The PDK used here is ASAP7 with modified .lib files: the timing, capacitance and power values were changed, while the .lef, .gds and wire RC files are unchanged. All results below are for the modified .lib, and differ from what the original PDK gives.

## config.mk

```make
export PLATFORM = asap7
export DESIGN_NAME = word_pkt_buf
export DESIGN_NICKNAME = d
export VERILOG_FILES = /design/src/rtl/word_pkt_buf_pkg.sv /design/src/rtl/fifo_sync.sv /design/src/rtl/word_pkt_buf.sv
export SDC_FILE = /design/constraint.sdc
export NUM_CORES = 1
export LEC_CHECK = 0
export BUFFER_PORTS_ARGS = -buffer_cell BUFx2_ASAP7_75t_R
export CAP_MARGIN = 20
export CORE_UTILIZATION = 35
export CORNER = TC
export DETAILED_ROUTE_END_ITERATION = 10
export SLEW_MARGIN = 0
export SYNTH_ARGS = -nofsm -noshare
export SYNTH_HDL_FRONTEND = slang
export SYNTH_SLANG_ARGS = --single-unit
export TC_NLDM_LIB_FILES = /design/modified/asap7sc7p5t_AO_RVT_TT_nldm_211120.lib /design/modified/asap7sc7p5t_INVBUF_RVT_TT_nldm_220122.lib /design/modified/asap7sc7p5t_OA_RVT_TT_nldm_211120.lib /design/modified/asap7sc7p5t_SIMPLE_RVT_TT_nldm_211120.lib /design/modified/asap7sc7p5t_SEQ_RVT_TT_nldm_220123.lib
```

## constraint.sdc

```tcl
# times in ps, capacitances in fF
create_clock -name clk -period 1329 [get_ports clk]
set_input_delay 265.8 -clock clk [delete_from_list [all_inputs] [get_ports clk]]
set_output_delay 265.8 -clock clk [all_outputs]
set_load 0.5 [all_outputs]
```

## src/rtl/word_pkt_buf_pkg.sv

```systemverilog
// Shared definitions for the word packet buffer.
//   state_t   : framing FSM states (ACCEPT, DROP)
//   WORD_W    : data word width coming from the 10b-to-32b packer
//   lvl_width : width of an occupancy count for a FIFO of a given depth
package word_pkt_buf_pkg;

  typedef enum logic {
    ACCEPT = 1'b0,
    DROP   = 1'b1
  } state_t;

  localparam int WORD_W = 32;

  // Occupancy ranges 0..depth inclusive, so one bit more than the address.
  function automatic int lvl_width(input int depth);
    return $clog2(depth) + 1;
  endfunction

endpackage

```

## src/rtl/fifo_sync.sv

```systemverilog
// Synchronous first-word-fall-through FIFO.
// Ports:
//   clk, rst  : clock, synchronous active-high reset (pointers only)
//   push      : write push_dat this cycle (caller guarantees not full)
//   push_dat  : WIDTH-bit write data
//   pop       : advance the head this cycle (caller guarantees not empty)
//   head_dat  : current head entry, valid whenever empty is low
//   empty     : no entries stored
//   full      : DEPTH entries stored
//   level     : number of entries stored, 0..DEPTH
module fifo_sync
  import word_pkt_buf_pkg::*;
#(
  parameter int WIDTH = 33,
  parameter int DEPTH = 16
) (
  input  logic                          clk,
  input  logic                          rst,
  input  logic                          push,
  input  logic [WIDTH-1:0]              push_dat,
  input  logic                          pop,
  output logic [WIDTH-1:0]              head_dat,
  output logic                          empty,
  output logic                          full,
  output logic [lvl_width(DEPTH)-1:0]   level
);

  localparam int AW = $clog2(DEPTH);
  localparam int PW = AW + 1;

  logic [WIDTH-1:0] mem [DEPTH];
  logic [PW-1:0]    wr_ptr;
  logic [PW-1:0]    rd_ptr;

  always_ff @(posedge clk) begin
    if (rst) begin
      wr_ptr <= '0;
      rd_ptr <= '0;
    end else begin
      if (push) wr_ptr <= wr_ptr + 1'b1;
      if (pop)  rd_ptr <= rd_ptr + 1'b1;
    end
  end

  // Storage is not reset; entries are only ever read behind valid pointers.
  always_ff @(posedge clk) begin
    if (push) mem[wr_ptr[AW-1:0]] <= push_dat;
  end

  assign head_dat = mem[rd_ptr[AW-1:0]];
  assign empty    = (wr_ptr == rd_ptr);
  // Same slot but different lap bit means the writer is a full lap ahead.
  assign full     = (wr_ptr[AW-1:0] == rd_ptr[AW-1:0]) && (wr_ptr[AW] != rd_ptr[AW]);
  assign level    = wr_ptr - rd_ptr;

endmodule

```

## src/rtl/word_pkt_buf.sv

```systemverilog
// Packet framing buffer behind the 10b-to-32b packer.
// Absorbs an unthrottled word stream, groups every PKT_WORDS words into a
// packet (last flag on the final word) and admits or drops each packet as a
// whole, so the consumer never sees a partial packet.
// Ports:
//   clk, rst   : clock, synchronous active-high reset
//   i_vld/i_dat: incoming word stream, no backpressure
//   o_vld/o_dat/o_last/o_rdy : FWFT valid/ready output with packet framing
//   o_ovfl     : sticky, at least one packet dropped since reset
//   o_drop_cnt : saturating dropped-packet count
//   o_lvl      : FIFO occupancy
module word_pkt_buf
  import word_pkt_buf_pkg::*;
#(
  parameter int DEPTH     = 16,
  parameter int PKT_WORDS = 8,
  parameter int DCNT_W    = 16
) (
  input  logic                         clk,
  input  logic                         rst,
  input  logic                         i_vld,
  input  logic [WORD_W-1:0]            i_dat,
  output logic                         o_vld,
  output logic [WORD_W-1:0]            o_dat,
  output logic                         o_last,
  input  logic                         o_rdy,
  output logic                         o_ovfl,
  output logic [DCNT_W-1:0]            o_drop_cnt,
  output logic [lvl_width(DEPTH)-1:0]  o_lvl
);

  localparam int LVL_W  = lvl_width(DEPTH);
  localparam int BEAT_W = $clog2(PKT_WORDS);

  localparam logic [LVL_W-1:0]  DEPTH_L   = LVL_W'(DEPTH);
  localparam logic [LVL_W-1:0]  PKT_L     = LVL_W'(PKT_WORDS);
  localparam logic [BEAT_W-1:0] BEAT_LAST = BEAT_W'(PKT_WORDS - 1);

  state_t            state;
  logic [BEAT_W-1:0] beat;
  logic              room;
  logic              push;
  logic              pop;
  logic              empty;
  logic              full;
  logic [WORD_W:0]   head;

  // Admission looks only at registered occupancy; a pop in the same cycle
  // is deliberately not credited, keeping the check conservative.
  assign room = (DEPTH_L - o_lvl) >= PKT_L;

  always_comb begin
    push = 1'b0;
    if (!rst && i_vld) begin
      if (beat == '0) push = room;
      else            push = (state == ACCEPT);
    end
  end

  assign pop = o_vld & o_rdy;

  fifo_sync #(
    .WIDTH (WORD_W + 1),
    .DEPTH (DEPTH)
  ) u_fifo (
    .clk      (clk),
    .rst      (rst),
    .push     (push),
    .push_dat ({beat == BEAT_LAST, i_dat}),
    .pop      (pop),
    .head_dat (head),
    .empty    (empty),
    .full     (full),
    .level    (o_lvl)
  );

  assign o_vld  = ~empty;
  assign o_dat  = head[WORD_W-1:0];
  assign o_last = head[WORD_W];

  // Framing FSM: beat counts every input word regardless of state; the
  // accept/drop decision is taken only on the first word of a packet.
  always_ff @(posedge clk) begin
    if (rst) begin
      state      <= ACCEPT;
      beat       <= '0;
      o_ovfl     <= 1'b0;
      o_drop_cnt <= '0;
    end else if (i_vld) begin
      beat <= (beat == BEAT_LAST) ? '0 : beat + 1'b1;
      if (beat == '0) begin
        if (room) begin
          state <= ACCEPT;
        end else begin
          state  <= DROP;
          o_ovfl <= 1'b1;
          if (o_drop_cnt != '1) o_drop_cnt <= o_drop_cnt + 1'b1;
        end
      end
    end
  end

  // Whole-packet reservation means an admitted word always finds space.
  a_no_push_when_full : assert property (@(posedge clk) disable iff (rst) !(push && full));

endmodule
```

## asap7_excerpts/config.mk

```make
# Some lines of asap7/config.mk
# A value set with ?= is a default, which the design's own settings replace.
export DONT_USE_CELLS          = *x1p*_ASAP7* *xp*_ASAP7*
export DONT_USE_CELLS          += SDF* ICG*
export IO_PLACER_H             ?= M4
export IO_PLACER_V             ?= M5
export PLACE_DENSITY ?= 0.60
export MIN_ROUTING_LAYER       ?= M2
export MIN_CLK_ROUTING_LAYER   ?= M4
export MAX_ROUTING_LAYER       ?= M7
```

## asap7_excerpts/tech.lef

```lef
# Some lines of asap7/lef/asap7_tech_1x_201209.lef
LAYER M2
  TYPE ROUTING ;
  DIRECTION HORIZONTAL ;
  WIDTH 0.018 ;
  PITCH 0.045 0.036 ;
END M2
LAYER M3
  TYPE ROUTING ;
  DIRECTION VERTICAL ;
  PITCH 0.036 ;
  WIDTH 0.018 ;
END M3
LAYER M4
  TYPE ROUTING ;
  DIRECTION HORIZONTAL ;
  PITCH 0.048 ;
  WIDTH 0.024 ;
END M4
LAYER M5
  TYPE ROUTING ;
  DIRECTION VERTICAL ;
  PITCH 0.048 ;
  WIDTH 0.024 ;
END M5
LAYER M6
  TYPE ROUTING ;
  DIRECTION HORIZONTAL ;
  PITCH 0.064 ;
  WIDTH 0.032 ;
END M6
LAYER M7
  TYPE ROUTING ;
  DIRECTION VERTICAL ;
  PITCH 0.064 ;
  WIDTH 0.032 ;
  TYPE ROUTING ;
  DIRECTION VERTICAL ;
END M7
# Some lines of asap7/lef/asap7sc7p5t_28_R_1x_220121a.lef
SITE asap7sc7p5t
  CLASS CORE ;
  SIZE 0.054 BY 0.270 ;
END asap7sc7p5t
```

## asap7_excerpts/setRC.tcl

```tcl
# Some lines of asap7/setRC.tcl
# Resistance in kohm and capacitance in fF, per um of wire. Final timing uses extracted values instead.
set_layer_rc -layer M2 -resistance 4.62311E-02 -capacitance 1.84542E-01
set_layer_rc -layer M3 -resistance 3.63251E-02 -capacitance 1.53955E-01
set_layer_rc -layer M4 -resistance 2.03083E-02 -capacitance 1.89434E-01
set_layer_rc -layer M5 -resistance 1.93005E-02 -capacitance 1.71593E-01
set_layer_rc -layer M6 -resistance 1.18619E-02 -capacitance 1.76146E-01
set_layer_rc -layer M7 -resistance 1.25311E-02 -capacitance 1.47030E-01
set_wire_rc -signal -resistance 3.23151E-02 -capacitance 1.73323E-01
set_wire_rc -clock -resistance 5.13971E-02 -capacitance 1.44549E-01
```

## asap7_excerpts/modified/cells.lib

```liberty
/* modified .lib: these are not the original PDK's values */
/* Excerpt of the modified library that the flow read. It holds, for a selection of cell families,
   the type with the most total area after synthesis of the first run. It also covers part of the
   worst setup path after synthesis of the first run. Delay tables are given for some arcs of that
   path, cut to the rows and columns near its slews and loads. Where several tables fit an arc's
   edges, the slowest sets its delay; tables that set no delay on this path are left out. The other
   tables are samples, cut to their first index points. All files have the units and conditions of
   the first. Other cells, attributes and tables are omitted. */
/* /design/modified/asap7sc7p5t_AO_RVT_TT_nldm_211120.lib (modified) */
library (asap7sc7p5t_AO_RVT_TT_nldm_211120) {
  delay_model : table_lookup;
  capacitive_load_unit (1,ff);
  leakage_power_unit : "1pW";
  time_unit : "1ps";
  voltage_unit : "1V";
  input_threshold_pct_fall : 50;
  input_threshold_pct_rise : 50;
  nom_voltage : 0.7;
  output_threshold_pct_fall : 50;
  output_threshold_pct_rise : 50;
  slew_lower_threshold_pct_fall : 10;
  slew_lower_threshold_pct_rise : 10;
  slew_upper_threshold_pct_fall : 90;
  slew_upper_threshold_pct_rise : 90;
  lu_table_template (delay_template_7x7_x1) {
    variable_1 : input_net_transition;
    variable_2 : total_output_net_capacitance;
  }
  cell (AO21x2_ASAP7_75t_R) {
    area : 0.10206;
    leakage_power () {
      value : 96.899;
    }
    pin (Y) {
      direction : output;
      function : "(A1 * A2) + (B)";
    }
    pin (A1) {
      direction : input;
      capacitance : 0.589719;
      rise_capacitance : 0.589719;
      fall_capacitance : 0.581692;
    }
    pin (A2) {
      direction : input;
      capacitance : 0.606108;
      rise_capacitance : 0.606108;
      fall_capacitance : 0.605682;
    }
    pin (B) {
      direction : input;
      capacitance : 0.606793;
      rise_capacitance : 0.599118;
      fall_capacitance : 0.606793;
    }
  }
  cell (AOI211x1_ASAP7_75t_R) {
    area : 0.17496;
    pin (Y) {
      direction : output;
      function : "(!A1 * !B * !C) + (!A2 * !B * !C)";
      timing () {
        related_pin : "A2";
        timing_sense : negative_unate;
        timing_type : combinational;
        cell_fall (delay_template_7x7_x1) {
          index_1 ("10, 20");
          index_2 ("1.44, 2.88, 5.76");
          values ( \
            "33.8327, 47.5037, 74.6126", \
            "38.9249, 52.7634, 79.6491" \
          );
        }
      }
    }
    pin (A1) {
      direction : input;
      capacitance : 0.870633;
      rise_capacitance : 0.862163;
      fall_capacitance : 0.870633;
    }
    pin (A2) {
      direction : input;
      capacitance : 0.959361;
      rise_capacitance : 0.94263;
      fall_capacitance : 0.959361;
    }
    pin (B) {
      direction : input;
      capacitance : 0.933512;
      rise_capacitance : 0.918981;
      fall_capacitance : 0.933512;
    }
    pin (C) {
      direction : input;
      capacitance : 1.02204;
      rise_capacitance : 1.02204;
      fall_capacitance : 1.02132;
    }
  }
}
/* /design/modified/asap7sc7p5t_INVBUF_RVT_TT_nldm_220122.lib (modified) */
library (asap7sc7p5t_INVBUF_RVT_TT_nldm_211120) {
  lu_table_template (delay_template_7x7_x1) {
    variable_1 : input_net_transition;
    variable_2 : total_output_net_capacitance;
  }
  cell (BUFx2_ASAP7_75t_R) {
    area : 0.0729;
    leakage_power () {
      value : 137.79;
    }
    pin (Y) {
      direction : output;
      function : "A";
    }
    pin (A) {
      direction : input;
      capacitance : 0.742648;
      rise_capacitance : 0.742648;
      fall_capacitance : 0.74258;
    }
  }
  cell (BUFx6f_ASAP7_75t_R) {
    area : 0.1458;
    pin (Y) {
      direction : output;
      function : "A";
      timing () {
        related_pin : "A";
        timing_sense : positive_unate;
        timing_type : combinational;
        cell_rise (delay_template_7x7_x1) {
          index_1 ("20, 40");
          index_2 ("5.76, 11.52");
          values ( \
            "22.1322, 26.3731", \
            "27.1907, 31.4782" \
          );
        }
      }
    }
    pin (A) {
      direction : input;
      capacitance : 1.67199;
      rise_capacitance : 1.67035;
      fall_capacitance : 1.67199;
    }
  }
  cell (INVx1_ASAP7_75t_R) {
    area : 0.04374;
    leakage_power () {
      value : 40.4155;
    }
    pin (Y) {
      direction : output;
      function : "!A";
      timing () {
        related_pin : "A";
        timing_sense : negative_unate;
        timing_type : combinational;
        cell_rise (delay_template_7x7_x1) {
          index_1 ("20, 40, 80");
          index_2 ("1.44, 2.88, 5.76");
          values ( \
            "18.1696, 25.1859, 38.6244", \
            "24.6313, 33.601, 47.5547", \
            "33.4667, 46.1014, 64.6403" \
          );
        }
      }
    }
    pin (A) {
      direction : input;
      capacitance : 0.855501;
      rise_capacitance : 0.855501;
      fall_capacitance : 0.855113;
    }
  }
}
/* /design/modified/asap7sc7p5t_OA_RVT_TT_nldm_211120.lib (modified) */
library (asap7sc7p5t_OA_RVT_TT_nldm_211120) {
  lu_table_template (delay_template_7x7_x1) {
    variable_1 : input_net_transition;
    variable_2 : total_output_net_capacitance;
  }
  power_lut_template (power_template_7x7_x1) {
    variable_1 : input_transition_time;
    variable_2 : total_output_net_capacitance;
  }
  cell (OA21x2_ASAP7_75t_R) {
    area : 0.10206;
    leakage_power () {
      value : 138.701;
    }
    pin (Y) {
      direction : output;
      function : "(A1 * B) + (A2 * B)";
      timing () {
        related_pin : "A1";
        timing_sense : positive_unate;
        timing_type : combinational;
        cell_rise (delay_template_7x7_x1) {
          index_1 ("5, 10, 20");
          index_2 ("1.44, 2.88, 5.76");
          values ( \
            "37.4421, 43.9886, 55.3511", \
            "40.1418, 46.6839, 58.0323", \
            "46.018, 52.4607, 63.829" \
          );
        }
      }
      internal_power () {
        related_pin : "B";
        when : "(!A1 * A2)";
        rise_power (power_template_7x7_x1) {
          index_1 ("5, 10");
          index_2 ("1.44, 2.88");
          values ( \
            "0.118426, 0.124149", \
            "0.115901, 0.121452" \
          );
        }
      }
    }
    pin (A1) {
      direction : input;
      capacitance : 0.732183;
      rise_capacitance : 0.722231;
      fall_capacitance : 0.732183;
    }
    pin (A2) {
      direction : input;
      capacitance : 0.772056;
      rise_capacitance : 0.77078;
      fall_capacitance : 0.772056;
    }
    pin (B) {
      direction : input;
      capacitance : 0.755903;
      rise_capacitance : 0.755903;
      fall_capacitance : 0.745947;
    }
  }
}
/* /design/modified/asap7sc7p5t_SIMPLE_RVT_TT_nldm_211120.lib (modified) */
library (asap7sc7p5t_SIMPLE_RVT_TT_nldm_211120) {
  lu_table_template (delay_template_7x7_x1) {
    variable_1 : input_net_transition;
    variable_2 : total_output_net_capacitance;
  }
  power_lut_template (power_template_7x7_x1) {
    variable_1 : input_transition_time;
    variable_2 : total_output_net_capacitance;
  }
  cell (AND3x1_ASAP7_75t_R) {
    area : 0.08748;
    leakage_power () {
      value : 85.646;
    }
    pin (Y) {
      direction : output;
      function : "(A * B * C)";
      timing () {
        related_pin : "A";
        timing_sense : positive_unate;
        timing_type : combinational;
        cell_rise (delay_template_7x7_x1) {
          index_1 ("5, 10");
          index_2 ("0.72, 1.44");
          values ( \
            "38.7687, 45.4635", \
            "41.0622, 47.8408" \
          );
        }
      }
    }
    pin (A) {
      direction : input;
      capacitance : 0.819759;
      rise_capacitance : 0.818852;
      fall_capacitance : 0.819759;
    }
    pin (B) {
      direction : input;
      capacitance : 0.768691;
      rise_capacitance : 0.768691;
      fall_capacitance : 0.75213;
    }
    pin (C) {
      direction : input;
      capacitance : 0.767683;
      rise_capacitance : 0.767683;
      fall_capacitance : 0.749595;
    }
  }
  cell (FAx1_ASAP7_75t_R) {
    area : 0.20412;
    leakage_power () {
      value : 142.167;
    }
    pin (CON) {
      direction : output;
      function : "(!A * !B) + (!A * !CI) + (!B * !CI)";
      timing () {
        related_pin : "CI";
        timing_sense : negative_unate;
        timing_type : combinational;
        when : "(!A * B)";
        cell_rise (delay_template_7x7_x1) {
          index_1 ("20, 40, 80");
          index_2 ("2.88, 5.76");
          values ( \
            "77.1596, 120.699", \
            "89.778, 133.042", \
            "115.027, 158.683" \
          );
        }
      }
    }
    pin (SN) {
      direction : output;
      function : "(A * B * !CI) + (A * !B * CI) + (!A * B * CI) + (!A * !B * !CI)";
    }
    pin (A) {
      direction : input;
      capacitance : 2.0462;
      rise_capacitance : 2.04208;
      fall_capacitance : 2.0462;
    }
    pin (B) {
      direction : input;
      capacitance : 2.23632;
      rise_capacitance : 2.23536;
      fall_capacitance : 2.23632;
    }
    pin (CI) {
      direction : input;
      capacitance : 1.6738;
      rise_capacitance : 1.67138;
      fall_capacitance : 1.6738;
    }
  }
  cell (NAND2x1_ASAP7_75t_R) {
    area : 0.08748;
    leakage_power () {
      value : 109.483;
    }
    pin (Y) {
      direction : output;
      function : "(!A) + (!B)";
      timing () {
        related_pin : "A";
        timing_sense : negative_unate;
        timing_type : combinational;
        cell_rise (delay_template_7x7_x1) {
          index_1 ("10, 20, 40");
          index_2 ("2.88, 5.76, 11.52");
          values ( \
            "22.5895, 34.9772, 59.6325", \
            "26.5551, 38.9422, 63.5945", \
            "34.7168, 47.2193, 71.6003" \
          );
        }
      }
      internal_power () {
        related_pin : "B";
        rise_power (power_template_7x7_x1) {
          index_1 ("5, 10");
          index_2 ("0.72, 1.44, 2.88");
          values ( \
            "0.211346, 0.219753, 0.226562", \
            "0.203031, 0.209618, 0.217237" \
          );
        }
      }
    }
    pin (A) {
      direction : input;
      capacitance : 1.37635;
      rise_capacitance : 1.37635;
      fall_capacitance : 1.32602;
    }
    pin (B) {
      direction : input;
      capacitance : 1.37656;
      rise_capacitance : 1.37449;
      fall_capacitance : 1.37656;
    }
  }
  cell (NOR2x1_ASAP7_75t_R) {
    area : 0.08748;
    leakage_power () {
      value : 53.3408;
    }
    pin (Y) {
      direction : output;
      function : "(!A * !B)";
      timing () {
        related_pin : "B";
        timing_sense : negative_unate;
        timing_type : combinational;
        cell_rise (delay_template_7x7_x1) {
          index_1 ("20, 40, 80");
          index_2 ("0.72, 1.44, 2.88");
          values ( \
            "12.769, 16.4582, 22.4879", \
            "16.3026, 21.2305, 28.975", \
            "20.6963, 27.4123, 37.7528" \
          );
        }
      }
    }
    pin (A) {
      direction : input;
      capacitance : 0.991346;
      rise_capacitance : 0.954106;
      fall_capacitance : 0.991346;
    }
    pin (B) {
      direction : input;
      capacitance : 1.00701;
      rise_capacitance : 1.00701;
      fall_capacitance : 1.00456;
    }
  }
  cell (OR3x1_ASAP7_75t_R) {
    area : 0.08748;
    leakage_power () {
      value : 113.604;
    }
    pin (Y) {
      direction : output;
      function : "(A) + (B) + (C)";
      timing () {
        related_pin : "A";
        timing_sense : positive_unate;
        timing_type : combinational;
        cell_fall (delay_template_7x7_x1) {
          index_1 ("80, 160");
          index_2 ("0.72, 1.44");
          values ( \
            "58.45, 63.5197", \
            "74.3156, 79.7194" \
          );
        }
      }
    }
    pin (A) {
      direction : input;
      capacitance : 0.715726;
      rise_capacitance : 0.715726;
      fall_capacitance : 0.713189;
    }
    pin (B) {
      direction : input;
      capacitance : 0.669205;
      rise_capacitance : 0.655509;
      fall_capacitance : 0.669205;
    }
    pin (C) {
      direction : input;
      capacitance : 0.669551;
      rise_capacitance : 0.654577;
      fall_capacitance : 0.669551;
    }
  }
  cell (XNOR2x2_ASAP7_75t_R) {
    area : 0.16038;
    leakage_power () {
      value : 146.653;
    }
    pin (Y) {
      direction : output;
      function : "(A * B) + (!A * !B)";
      timing () {
        related_pin : "A";
        timing_sense : positive_unate;
        timing_type : combinational;
        when : "B";
        cell_rise (delay_template_7x7_x1) {
          index_1 ("5, 10, 20");
          index_2 ("1.44, 2.88");
          values ( \
            "35.7506, 41.784", \
            "37.6355, 43.6682", \
            "41.3058, 47.3184" \
          );
        }
      }
    }
    pin (A) {
      direction : input;
      capacitance : 1.29363;
      rise_capacitance : 1.28796;
      fall_capacitance : 1.29363;
    }
    pin (B) {
      direction : input;
      capacitance : 1.25066;
      rise_capacitance : 1.25066;
      fall_capacitance : 1.11157;
    }
  }
}
/* /design/modified/asap7sc7p5t_SEQ_RVT_TT_nldm_220123.lib (modified) */
library (asap7sc7p5t_SEQ_RVT_TT_nldm_220123) {
  lu_table_template (delay_template_7x7) {
    variable_1 : input_net_transition;
    variable_2 : total_output_net_capacitance;
  }
  power_lut_template (passive_power_template_7x1) {
    variable_1 : input_transition_time;
  }
  cell (DFFHQNx1_ASAP7_75t_R) {
    area : 0.2916;
    leakage_power () {
      value : 215.953;
    }
    pin (QN) {
      direction : output;
      function : "IQN";
      timing () {
        related_pin : "CLK";
        timing_sense : non_unate;
        timing_type : rising_edge;
        cell_fall (delay_template_7x7) {
          index_1 ("5, 10");
          index_2 ("0.72, 1.44");
          values ( \
            "73.0884, 81.5129", \
            "75.8878, 84.3101" \
          );
        }
      }
    }
    pin (CLK) {
      direction : input;
      capacitance : 0.512715;
      rise_capacitance : 0.512424;
      fall_capacitance : 0.512715;
      internal_power () {
        when : "(!D * !QN)";
        fall_power (passive_power_template_7x1) {
          index_1 ("5, 10, 20");
          values ( \
            "0.763203, 0.758639, 0.750793" \
          );
        }
      }
    }
    pin (D) {
      direction : input;
      capacitance : 0.603528;
      rise_capacitance : 0.603528;
      fall_capacitance : 0.600162;
    }
    ff (IQN,IQNN) {
      clocked_on : "CLK";
      next_state : "!D";
    }
  }
}
```

The following results are with the modified .lib, not the original.
======== Yosys cells after proc, flatten, opt, wreduce, memory -nomap -nowiden ========
Memories as Yosys holds them, arrays and structs flattened. A register that Yosys moved wholly into a read port is not among the register bits.
Index checks and enable logic that the tools add are counted.
cells by class
  add/subtract/negate cells ............... 6
  $lt $le $gt $ge ......................... 1
  eq/ne operators ......................... 3
  muxes and demuxes ....................... 8
  bitwise gates (word level) .............. 4
  reduce and logical (&&, ||, !) cells .... 6
operators by type and width
  cell                                                               number
  adder 16 x 1 -> 16 bit, second input constant                      1
  != test 16 bit, second input constant                              1
  adder 5 x 1 -> 5 bit, second input constant                        2
  2-to-1 mux 4 bit                                                   2
  equality test 5 bit                                                1
  greater-or-equal comparator 5 x 4 -> 1 bit, second input constant  1
  2-to-1 mux 1 bit                                                   5
  subtractor 5 bit                                                   1
  subtractor 5 bit, first input constant                             1
  AND reduction 4 bit                                                1
  adder 3 x 1 -> 3 bit, second input constant                        1
  equality test 3 bit, second input constant                         1
  zero test 3 bit                                                    1
  2-to-1 mux 3 bit                                                   1
  inverter 1 bit                                                     3
  AND reduction 3 bit                                                1
  AND reduction 2 bit                                                1
  AND 1 bit                                                          1
  logical AND 1 bit                                                  1
  zero test 1 bit                                                    1
word-level totals
  register bits after elaboration ......... 31
  RAM bits ................................ 528
  input port bits ......................... 36
  output and inout bits ................... 56
  logic and storage cells ................. 35
  memories kept ........................... 1
memories
  memory      words  bits a word  rd ports  clocked after memory_dff  write ports  line             text
  u_fifo.mem  16     33           1         1                         1            fifo_sync.sv:31  logic [WIDTH-1:0] mem [DEPTH];

======== Depth between registers and ports, before layout ========
Gate-level depths: netlist of the first run.
  depth in word-level cells ............... 7
  depth in mapped cells ................... 16
  gate-level depth less buffers ........... 11

======== By module ========
A second synthesis of the first run with hierarchy kept.
second synthesis, totals
  cell total of the unflattened synthesis .. 2,965
  area, all modules ....................... 382.360 µm²
by module, submodules not included
  module        times used  cells an instance  area each (µm²)  seq. area each (µm²)
  fifo_sync     1           2,826              365.462          158.047
  word_pkt_buf  1           139                16.898           6.124

======== Least setup slack after synthesis of the first run ========
No wires, ideal clock.
  path kind ............................... register to register
  start point ............................. register u_fifo.wr_ptr[0]
  end point ............................... memory u_fifo.mem[9][29]
  setup time .............................. 33.5 ps
  data arrival time ....................... 826.6 ps
  required time ........................... 1,295.5 ps
  slack ................................... 468.9 ps
  cell stages (with the launch flop) ...... 16
  path buffers ............................ 4
  path through ............................ DFFHQNx1 BUFx2 INVx1 NOR2x1 FAx1 INVx1 FAx1 OR3x1 NOR2x1 AO22x2 BUFx6f AOI211x1 BUFx3 NAND2x1 BUFx2 AO21x2
between the ends
  longest elaborated chain between the ends .. 7
ends and longest elaborated chain
  element                                     line                text
  start: declaration                          fifo_sync.sv:32     logic [PW-1:0] wr_ptr;
  start signal: assignment                    fifo_sync.sv:40     if (push) wr_ptr <= wr_ptr + 1'b1;
  subtractor 5 bit                            fifo_sync.sv:54     assign level = wr_ptr - rd_ptr;
  via o_lvl[2]                                word_pkt_buf.sv:29  output logic [lvl_width(DEPTH)-1:0] o_lvl
  subtractor 5 bit                            word_pkt_buf.sv:50  assign room = (DEPTH_L - o_lvl) >= PKT_L;
  greater-or-equal comparator 5 x 4 -> 1 bit  word_pkt_buf.sv:50
  2-to-1 mux 1 bit                            word_pkt_buf.sv:55  if (beat == '0) push = room;
  2-to-1 mux 1 bit                            word_pkt_buf.sv:54  if (!rst && i_vld) begin
  2-to-1 mux 1 bit                            fifo_sync.sv:47     if (push) mem[wr_ptr[AW-1:0]] <= push_dat;
  2-to-1 mux 1 bit (not written as such)      fifo_sync.sv:47
  end: declaration                            fifo_sync.sv:31
The timed path passes the listed nets, and every way through them passes these cells.

======== Final worst setup path of the first run ========
  start point ............................. register u_fifo.wr_ptr[0]
  end point ............................... memory u_fifo.mem[9][30]
between the ends
  longest elaborated chain between the ends .. 7
ends and longest elaborated chain
  element                                     line
  subtractor 5 bit                            fifo_sync.sv:54
  subtractor 5 bit                            word_pkt_buf.sv:50
  greater-or-equal comparator 5 x 4 -> 1 bit  word_pkt_buf.sv:50
  2-to-1 mux 1 bit                            word_pkt_buf.sv:55
  2-to-1 mux 1 bit                            word_pkt_buf.sv:54
  2-to-1 mux 1 bit                            fifo_sync.sv:47
  2-to-1 mux 1 bit (not written as such)      fifo_sync.sv:47
Parallel ways exist; a longest one is shown, timed or not.

======== Use of the excerpt's cells after synthesis of the first run ========
cells by type
  cell                           number  area of all instances (µm²)
  DFFHQNx1                       563     164.171
  NAND2x1                        575     50.301
  OA21x2                         412     42.049
  OR3x1                          237     20.733
  AND3x1                         195     17.059
  BUFx2                          223     16.257
  INVx1                          298     13.035
  AO21x2                         87      8.879
  XNOR2x2                        16      2.566
  BUFx6f                         8       1.166
  NOR2x1                         10      0.875
  FAx1                           2       0.408
  AOI211x1                       1       0.175
  types not in the excerpt (21)  502     54.004
  all cells                      3,129   391.677

======== Cell delays on the worst setup path before layout of the first run ========
No wires, ideal clock.
start of the path
  path kind ............................... register to register
  clock arrival at the launching flip-flop .. 0.0 ps
arcs
  cell      pins       transitions   input transition (ps)  output load (fF)  cell delay (ps)
  DFFHQNx1  CLK to QN  rise to fall  0.0                    0.74              70.6
  BUFx2     A to Y     fall to fall  30.5                   7.16              37.9
  INVx1     A to Y     fall to rise  28.5                   2.98              29.3
  NOR2x1    B to Y     rise to fall  38.0                   1.67              21.0
  FAx1      CI to CON  fall to rise  35.4                   4.60              112.7
  INVx1     A to Y     rise to fall  194.3                  1.67              42.3
  FAx1      CI to SN   fall to fall  53.5                   2.51              163.6
  OR3x1     A to Y     fall to fall  118.0                  1.00              68.0
  NOR2x1    B to Y     fall to rise  22.3                   0.59              12.5
  AO22x2    A2 to Y    rise to rise  14.4                   1.67              42.5
  BUFx6f    A to Y     rise to rise  23.0                   6.38              23.3
  AOI211x1  A2 to Y    rise to fall  13.9                   1.75              38.8
  BUFx3     A to Y     fall to fall  68.3                   10.23             46.1
  NAND2x1   A to Y     fall to rise  28.8                   4.04              35.2
  BUFx2     A to Y     rise to rise  48.7                   6.46              40.2
  AO21x2    A2 to Y    rise to rise  32.6                   0.60              42.8
end of the path
  data arrival time ....................... 826.6 ps
  required time ........................... 1,295.5 ps
  slack ................................... 468.9 ps

The following results are with the modified .lib, not the original.
==> impl_summary.md, run 1 <==
CTS
In this run, post-CTS repair resized a total of 0 instances. The clock-pin slew on the worst setup and hold paths is ~22 ps. The root buffer cell is BUFx8. After clock tree synthesis, the setup repair step added 0 buffers. The level count of the clock H-tree is 1. In this run, CTS created clock tree buffers numbering 26. The cts-stage hold buffer count is 0. No sink is reached through more buffers than the 3 on the longest clock path. The CTS tree is done.

For the worst-skew pair, the clock arrives at the later sink with an insertion delay of approximately 110 ps. The clock net sink count is about 560.

GRT
The via count of the first global-routing pass is roughly 23000. The total congestion overflow after global routing is 0. The global-route usage over all layers is roughly 8.1%. The first-pass GRT wire length is between 10 and 15 mm. Entering global routing, the biggest net connects about 130 pins.

Routing
The count of vias placed by the detailed router is between 20000 and 30000. After detailed routing, the wire length on M2 is 3.95 mm. The mean routed wirelength per cell is ~2.6 um.

In the routed layout, each cell is associated on average with a via count of approximately 7.9. Once detail routing completed, the nets flagged for antenna violations numbered 0. The routed length on M4 is between 500 and 600 um. The routed design uses about 4.1 mm of M3 wire.

The final layout contains routed wiring with a total length of around 8.7 mm. After the first detailed-routing iteration, the DRC count stood at roughly 550. The number of iterations in the first detailed-routing pass is 4. The number of DRC violations after detailed routing is 0.

STA
Setup repair after global routing left no endpoint under its margin. Setup total negative slack on the finished layout was measured at 0 ps. The count of final max-slew check failures was 54.

Between clock sinks in the finished design, the worst skew comes to 13.8 ps. The final setup violation count is 0. The routed design could run at a clock period as short as around 1100 ps. For the pin with the worst max-slew slack, the measured transition is between 400 and 500 ps.

The final count of hold timing violations is 0. Dividing the final minimum period by the clock period gives a little under nine tenths. The maximum clock rate is about 0.88 GHz. In this run the tightest slew margin relative to its limit is -31.8%.

Synth
In the synthesized netlist the async set-or-reset flop fraction comes to 0%. The synthesized area is slightly below 400 um^2. The count of warnings emitted by yosys is 1. After synthesis, the cell types taking the most area are DFFHQNx1, NAND2x1, OA21x2, OA211x2, OR3x1. The cell with the most instances after synthesis is NAND2x1. Dividing the synthesized area by the synthesized cell count gives roughly 0.13 um^2. The sequential share of the synthesized area is 41.9%. The cell count after synthesis came out at 3129. After synthesis, the most frequently instantiated cells are NAND2x1, DFFHQNx1, OA21x2. The post-synthesis register bit count is between 500 and 600. Counting every net in the synthesized netlist gives 3167. The area share of fa/ha/maj cells after synthesis is 0.104%. The xor/xnor share of the synthesized area is under 10%. Among all flip-flop cells after synthesis, the most frequent one is DFFHQNx1.

The netlist uses 34 different library cells. After synthesis, the largest family of logic cells by area is simple AND/OR/NAND/NOR gates. The synthesized netlist devotes between 20% and 30% of its cell area to simple gates. The cell type contributing the most total cell area after synthesis is DFFHQNx1. The synthesized netlist devotes between 20% and 30% of its cell area to compound gates.

After synthesis, the largest area contributor takes up between 40% and 50% of total cell area.

Die
The total number of placement rows is 123. The initial cell density of the core is a little over a third. During I/O placement, the number of pins put on the boundary was 92. In this run the vertical extent of the chip is roughly 35 um. The core region is 0.00111 mm^2.

The die covers between 0.001 and 0.0015 mm^2. The floorplan step set the die width to around 35 um.

Critical path
Data arrives at the worst endpoint at approximately 1200 ps. The critical path in this run is classified as reg2reg. The worst register-to-register path begins at u_fifo.wr_ptr[0].

The biggest cell delay along the critical path is around 190 ps. The endpoint of the worst-slack reg-to-reg timing path is u_fifo.mem[9][30]. The critical path capture point type is a flip-flop. Traced cell by cell, the critical path runs through INVx1 -> NOR2x1 -> FAx1 -> INVx1 -> FAx1 -> OR3x1 -> NOR2x1 -> AO22x2 -> AOI211x1 -> BUFx3 -> NAND2x1 -> BUFx3 -> AO21x2. The required time at the endpoint of the critical path is ~1400 ps. The worst reg-to-reg path cell count is 13. The largest individual stage delay along the critical path comes from the cell FAx1. Setup slack on the worst reg-to-reg path comes out at between 150 and 200 ps. Along the worst path, the maximum fanout reaches 29. The worst setup path is launched from a flip-flop.

Run status
The run finished, with violations left. The checks that failed: max-slew violations.

Cells and area
The antenna diode count is 0. For this run, the post-layout net count is slightly above 3000. For this run, the share of the core covered by cells in the final layout is 36.2%. After the flow finishes, the layout carries non-filler instances totaling roughly 3300. Compared with the post-synthesis result, the final layout area differs by 2.56%.

The fraction of final layout cells with drive strength greater than 1 is a little over a third. The filler cells instantiated in the layout total between 5000 and 6000.

Worst hold path
The class of the most critical hold timing path is reg2reg. The hold path endpoint is u_fifo.mem[1][32]. The origin of the worst min-delay path is u_fifo.mem[1][32]. The number of cells traversed by the worst hold path is 1.

Power and ir drop
IR analysis of the VDD net gives a maximum drop of ~1.3 mV. The leakage power summed over all cells is 346 nW. Dividing total power by cell area gives a power density of between 4000 and 5000 mW/mm^2.

Place
The count of buffers from port buffering is slightly above 90. In this run, placement finished with an instance count of ~3300. The HPWL after detailed placement is around 4.8 mm. The congestion estimate from routability-driven global placement came to between 0.5 and 0.6.

Flow run
The number of max-cap violations is 0.
## cell usage in the layout (no fill, tap or decap), drive strengths merged
cell	synthesis	final
AND2	27	27
AOI21	5	5
INV	298	308
OA21	412	412
FA	2	2
AND3	195	195
CKINVDC	0	1
AOI211	1	1
OR5	5	5
AO22	2	2
OR3	237	237
XNOR2	16	16
OR2	37	37
AO21	155	155
OR4	3	3
OAI21	4	4
NOR3	2	2
NAND3	1	1
AND4	7	7
AOI221	1	1
NOR2	12	12
AND5	4	4
NAND2	575	575
BUF	289	174
DFFHQN	563	563
XOR2	9	9
AO221	2	2
OA211	265	265
## through the flow
step | power [mW] | hold WS (ps) | instance area (um^2) | setup slack [ps]
3_5_place_dp | 1.31 | 96.4 | 390 | 217
6_report | 1.61 | 96.3 | 402 | 196
3_3_place_gp | 1.31 | 96.1 | 390 | 228
4_1_cts | 1.62 | 96.8 | 402 | 209
2_1_floorplan | 1.25 | 90.8 | 392 | 469
5_1_grt | 1.65 | 99.4 | 402 | 156
## critical path: cells and delay by family, from the launching register on
family | cells | cell delay (ps)
AOI/OAI and AO/OA | 3 | 174
adders and majority gates | 2 | 307
buffers and inverters | 4 | 227
DFF | 1 | 135
and+or+nand+nor | 4 | 228
## worst max path at each step
stage | startpoint | endpoint | slack, ps | depth (start not counted)
finish | u_fifo.wr_ptr[0] | u_fifo.mem[9][30] | 196 | 13
global route | u_fifo.wr_ptr[0] | u_fifo.mem[9][30] | 156 | 13
CTS | u_fifo.wr_ptr[0] | u_fifo.mem[9][30] | 209 | 13
detailed placement | u_fifo.wr_ptr[0] | u_fifo.mem[9][30] | 217 | 13
global placement | u_fifo.wr_ptr[0] | u_fifo.mem[9][30] | 228 | 13
floorplan | u_fifo.wr_ptr[0] | u_fifo.mem[9][29] | 469 | 15
## area by class of cell
| class | instances | area (um^2) | area share, % |
|---|---|---|---|
| Inverter | 298 | 13.1 | 3.27 |
| Sequential cell | 563 | 164 | 40.9 |
| Clock buffer | 36 | 10.4 | 2.59 |
| Multi-Input combinational cell | 1979 | 192 | 47.8 |
| Tap cell | 308 | 8.98 | 2.24 |
| Timing Repair Buffer | 138 | 11.9 | 2.95 |
| Clock inverter | 11 | 1.12 | 0.279 |
## layer usage
| metal | up-vias | share of wire, % | global-route usage (%) |
|---|---|---|---|
| M1 | 10200 | - | - |
| M6 | 2 | 0 | 0 |
| M2 | 14900 | 45 | 21.2 |
| M4 | 121 | 6.3 | 0.983 |
| M5 | 2 | 1.9 | 1.21 |
| M7 | - | 0 | 0 |
| M3 | 1121 | 47 | 15.7 |
## sequential cells by signal (all words and copies together) (netlist names), named ones only
signal / flops
u_fifo.mem: 528
o_drop_cnt: 16
u_fifo.rd_ptr: 5
u_fifo.wr_ptr: 5
beat: 3
o_ovfl: 1
state: 1
## logic make-up after synthesis
family	count (synthesis)
flip-flops	563
adder cells (fa/ha/maj)	2
XOR/XNOR	25
AND/OR/NAND/NOR	1105
buffers and inverters	587
AO/OA/AOI/OAI	847
## power breakdown
| group | internal, mW | switching (mW) |
|---|---|---|
| logic | 0.193 | 0.223 |
| clock network | 0.128 | 0.198 |
| registers | 0.811 | 0.0561 |
No activity file was read; power rests on OpenSTA's default activity.
==> run 2: changes to the inputs <==
--- a/config.mk
+++ b/config.mk
@@ -10,6 +10,7 @@
 export CORE_UTILIZATION = 35
 export CORNER = TC
 export DETAILED_ROUTE_END_ITERATION = 10
+export PLACE_DENSITY_LB_ADDON = 0.05
 export SLEW_MARGIN = 0
 export SYNTH_ARGS = -nofsm -noshare
 export SYNTH_HDL_FRONTEND = slang
The following results are with the modified .lib, not the original.
==> run 2 against run 1 <==
Compared with the run above: the run still ends with max-slew violations unresolved; sequential share of layout area shrank 0.067 points; setup slack lost 34 ps; total power grew 0.60%; non-clock buffer count grew 6; critical endpoint is now u_fifo.mem[5][19]; largest power group unchanged.
==> impl_summary.md, run 2 (synthesis gave the netlist of run 1 again) <==
Routing
The count of vias placed by the detailed router is around 27000. For this run, design rule violations remaining after detail routing come to 0. The number of iterations in the first detailed-routing pass is 4. The mean routed wirelength per cell is approximately 3.1 um. The routed wire length is between 10 and 15 mm. The count of nets left with antenna violations once routing finished came out at 0. Dividing the detail-routed via count by the number of cells gives 8.09. The DRC violation total after the first TritonRoute iteration is around 570.

Critical path
The number of buffers and inverters on the critical path is 4. Traced cell by cell, the critical path runs through INVx1 -> NOR2x1 -> FAx1 -> INVx1 -> FAx1 -> OR3x1 -> NOR2x1 -> AO22x2 -> AOI211x1 -> BUFx6f -> NAND2x1 -> BUFx3 -> AO21x2. The most critical setup path has its startpoint at u_fifo.wr_ptr[0]. The kind of launch point of the worst setup path is a flip-flop. The critical path data arrival time is approximately 1300 ps. In this design, the largest share of critical-path delay is due to adder cells. The startpoint of the worst register-to-register path is u_fifo.wr_ptr[0]. The worst setup path is captured at a flip-flop. Of all nets on the critical path, the largest fanout is 64. In this design, the stage delay of the slowest critical-path cell is between 150 and 200 ps. The required time at the endpoint of the critical path is around 1400 ps. The slowest stage of the critical path is the FAx1 cell. The setup path with the least slack is of type reg2reg.

Die
The boundary pin count is slightly above 90. Once the floorplan was initialized, standard cells occupied 35.3% of the core. The floorplan has about 120 rows. The total core area is 0.00111 mm^2. The die is 35.5 um wide. The full die area is around 0.0013 mm^2. From bottom edge to top edge, the die measures around 35 um.

Cells and area
The commonest non-fill, non-tap cell in the layout is NAND2x1. The layout net count is a little over 3000. The finished cells cover slightly above 400 um^2. Relative to the synthesized area, the layout overhead comes to 2.73%. In the layout the commonest cells are NAND2x1, DFFHQNx1, OA21x2. The final instance count without filler cells is 3341. 0 antenna diodes ended up in the layout. The register with the most flip-flops in the layout has 528 of them.

The fraction of final layout cells with drive strength greater than 1 is 35.2%.

STA
The post-route setup TNS is 0 ps. Between clock sinks in the finished design, the worst skew comes to around 16 ps. Dividing the final minimum period by the clock period gives between 80% and 90%. Setup repair after global routing left no endpoint under its margin.

The clock period minus worst slack is 1166 ps. Headroom to the max-slew limit came out at -0.254%. Timing would allow up to 0.857 GHz. The worst-margin pin slew is approximately 320 ps. The final count of hold timing violations is 0. The final setup violation count is 0. The count of final max-slew check failures was 5.

GRT
The total congestion overflow after global routing is 0. Entering global routing, the biggest net connects between 90 and 100 pins. The via count of the first global-routing pass is 23700. The global-route usage over all layers is a little under a tenth. The first global-routing pass estimated ~15 mm of wire.

CTS
The CTS tree is done. Hold repair after CTS inserted 0 buffers. The post-CTS repair timing setup buffer count is 0. CTS built an H-tree with a depth of 1. In this run, CTS created clock tree buffers numbering 28.

The maximum clock insertion buffer count is 3. For the worst-skew pair, the clock arrives at the later sink with an insertion delay of approximately 120 ps. The root buffer cell is BUFx8. The total of cells resized after clock tree synthesis is 0.

The clock-pin slew on the worst setup and hold paths is slightly above 20 ps. The clock net sink count is about 560.

Power and ir drop
The completed layout was analyzed and its total power is 1.62 mW. The maximum ir drop on the vdd rail is between 1 and 1.5 mV. For this design the ratio of total power to cell area is 4020 mW/mm^2. The leakage power summed over all cells is between 300 and 400 nW.

Place
Once placement finished, the instance area stood at between 300 and 400 um^2. The count of buffers from port buffering is between 90 and 100. The HPWL after detailed placement is 5.51 mm. Once placement completed, the tool counted placed cells totaling approximately 3300. The congestion estimate from routability-driven global placement came to approximately 0.53.

Run status
The flow ran to the end, but the final reports show violations. The checks that failed: max-slew violations.

Worst hold path
The worst hold path begins at u_fifo.mem[9][32]. In this run the worst hold path is classified as reg2reg.

Flow run
The number of max-cap violations is 0.
[run 2: layer usage]
layer  routed length [um]  up-vias  GRT usage (%)
M4                    609       94           1.33
M6                      0        0              0
M3                   4900     1179           19.1
M7                      0        -              0
M5                    116        0          0.971
M1                      -    10200              -
M2                   4670    15600           24.3
[run 2: where the power goes]
| group | internal, mW | switching [mW] |
|---|---|---|
| registers | 0.811 | 0.0579 |
| logic | 0.193 | 0.225 |
| clock network | 0.132 | 0.198 |
| total | 1.14 | 0.481 |
[run 2: area by class of cell]
class                           count  area (um^2)
Clock buffer                       42         11.1
Multi-Input combinational cell   1979          192
Tap cell                          308         8.98
Clock inverter                      7        0.539
Fill cell                        5338          708
Timing Repair Buffer              144         12.4
Inverter                          298         13.1
Sequential cell                   563          164
[run 2: path summary, 6_finish.rpt]
kind,end,slack (ps),depth (start not counted)
hold reg to reg,u_fifo.mem[9][32],95,1
hold / removal,u_fifo.mem[9][32],95,1
setup reg to reg,u_fifo.mem[5][19],163,13
setup / recovery,u_fifo.mem[5][19],163,13
[run 2: through the flow]
step | utilization [%] | hold WS, ps | worst slack [ps]
2_1_floorplan | - | 90.8 | 469
3_3_place_gp | 35.2 | 96.0 | 193
3_5_place_dp | 35.2 | 96.2 | 191
4_1_cts | 36.2 | 96.0 | 185
5_1_grt | 36.2 | 97.9 | 125
6_report | 36.2 | 94.8 | 163
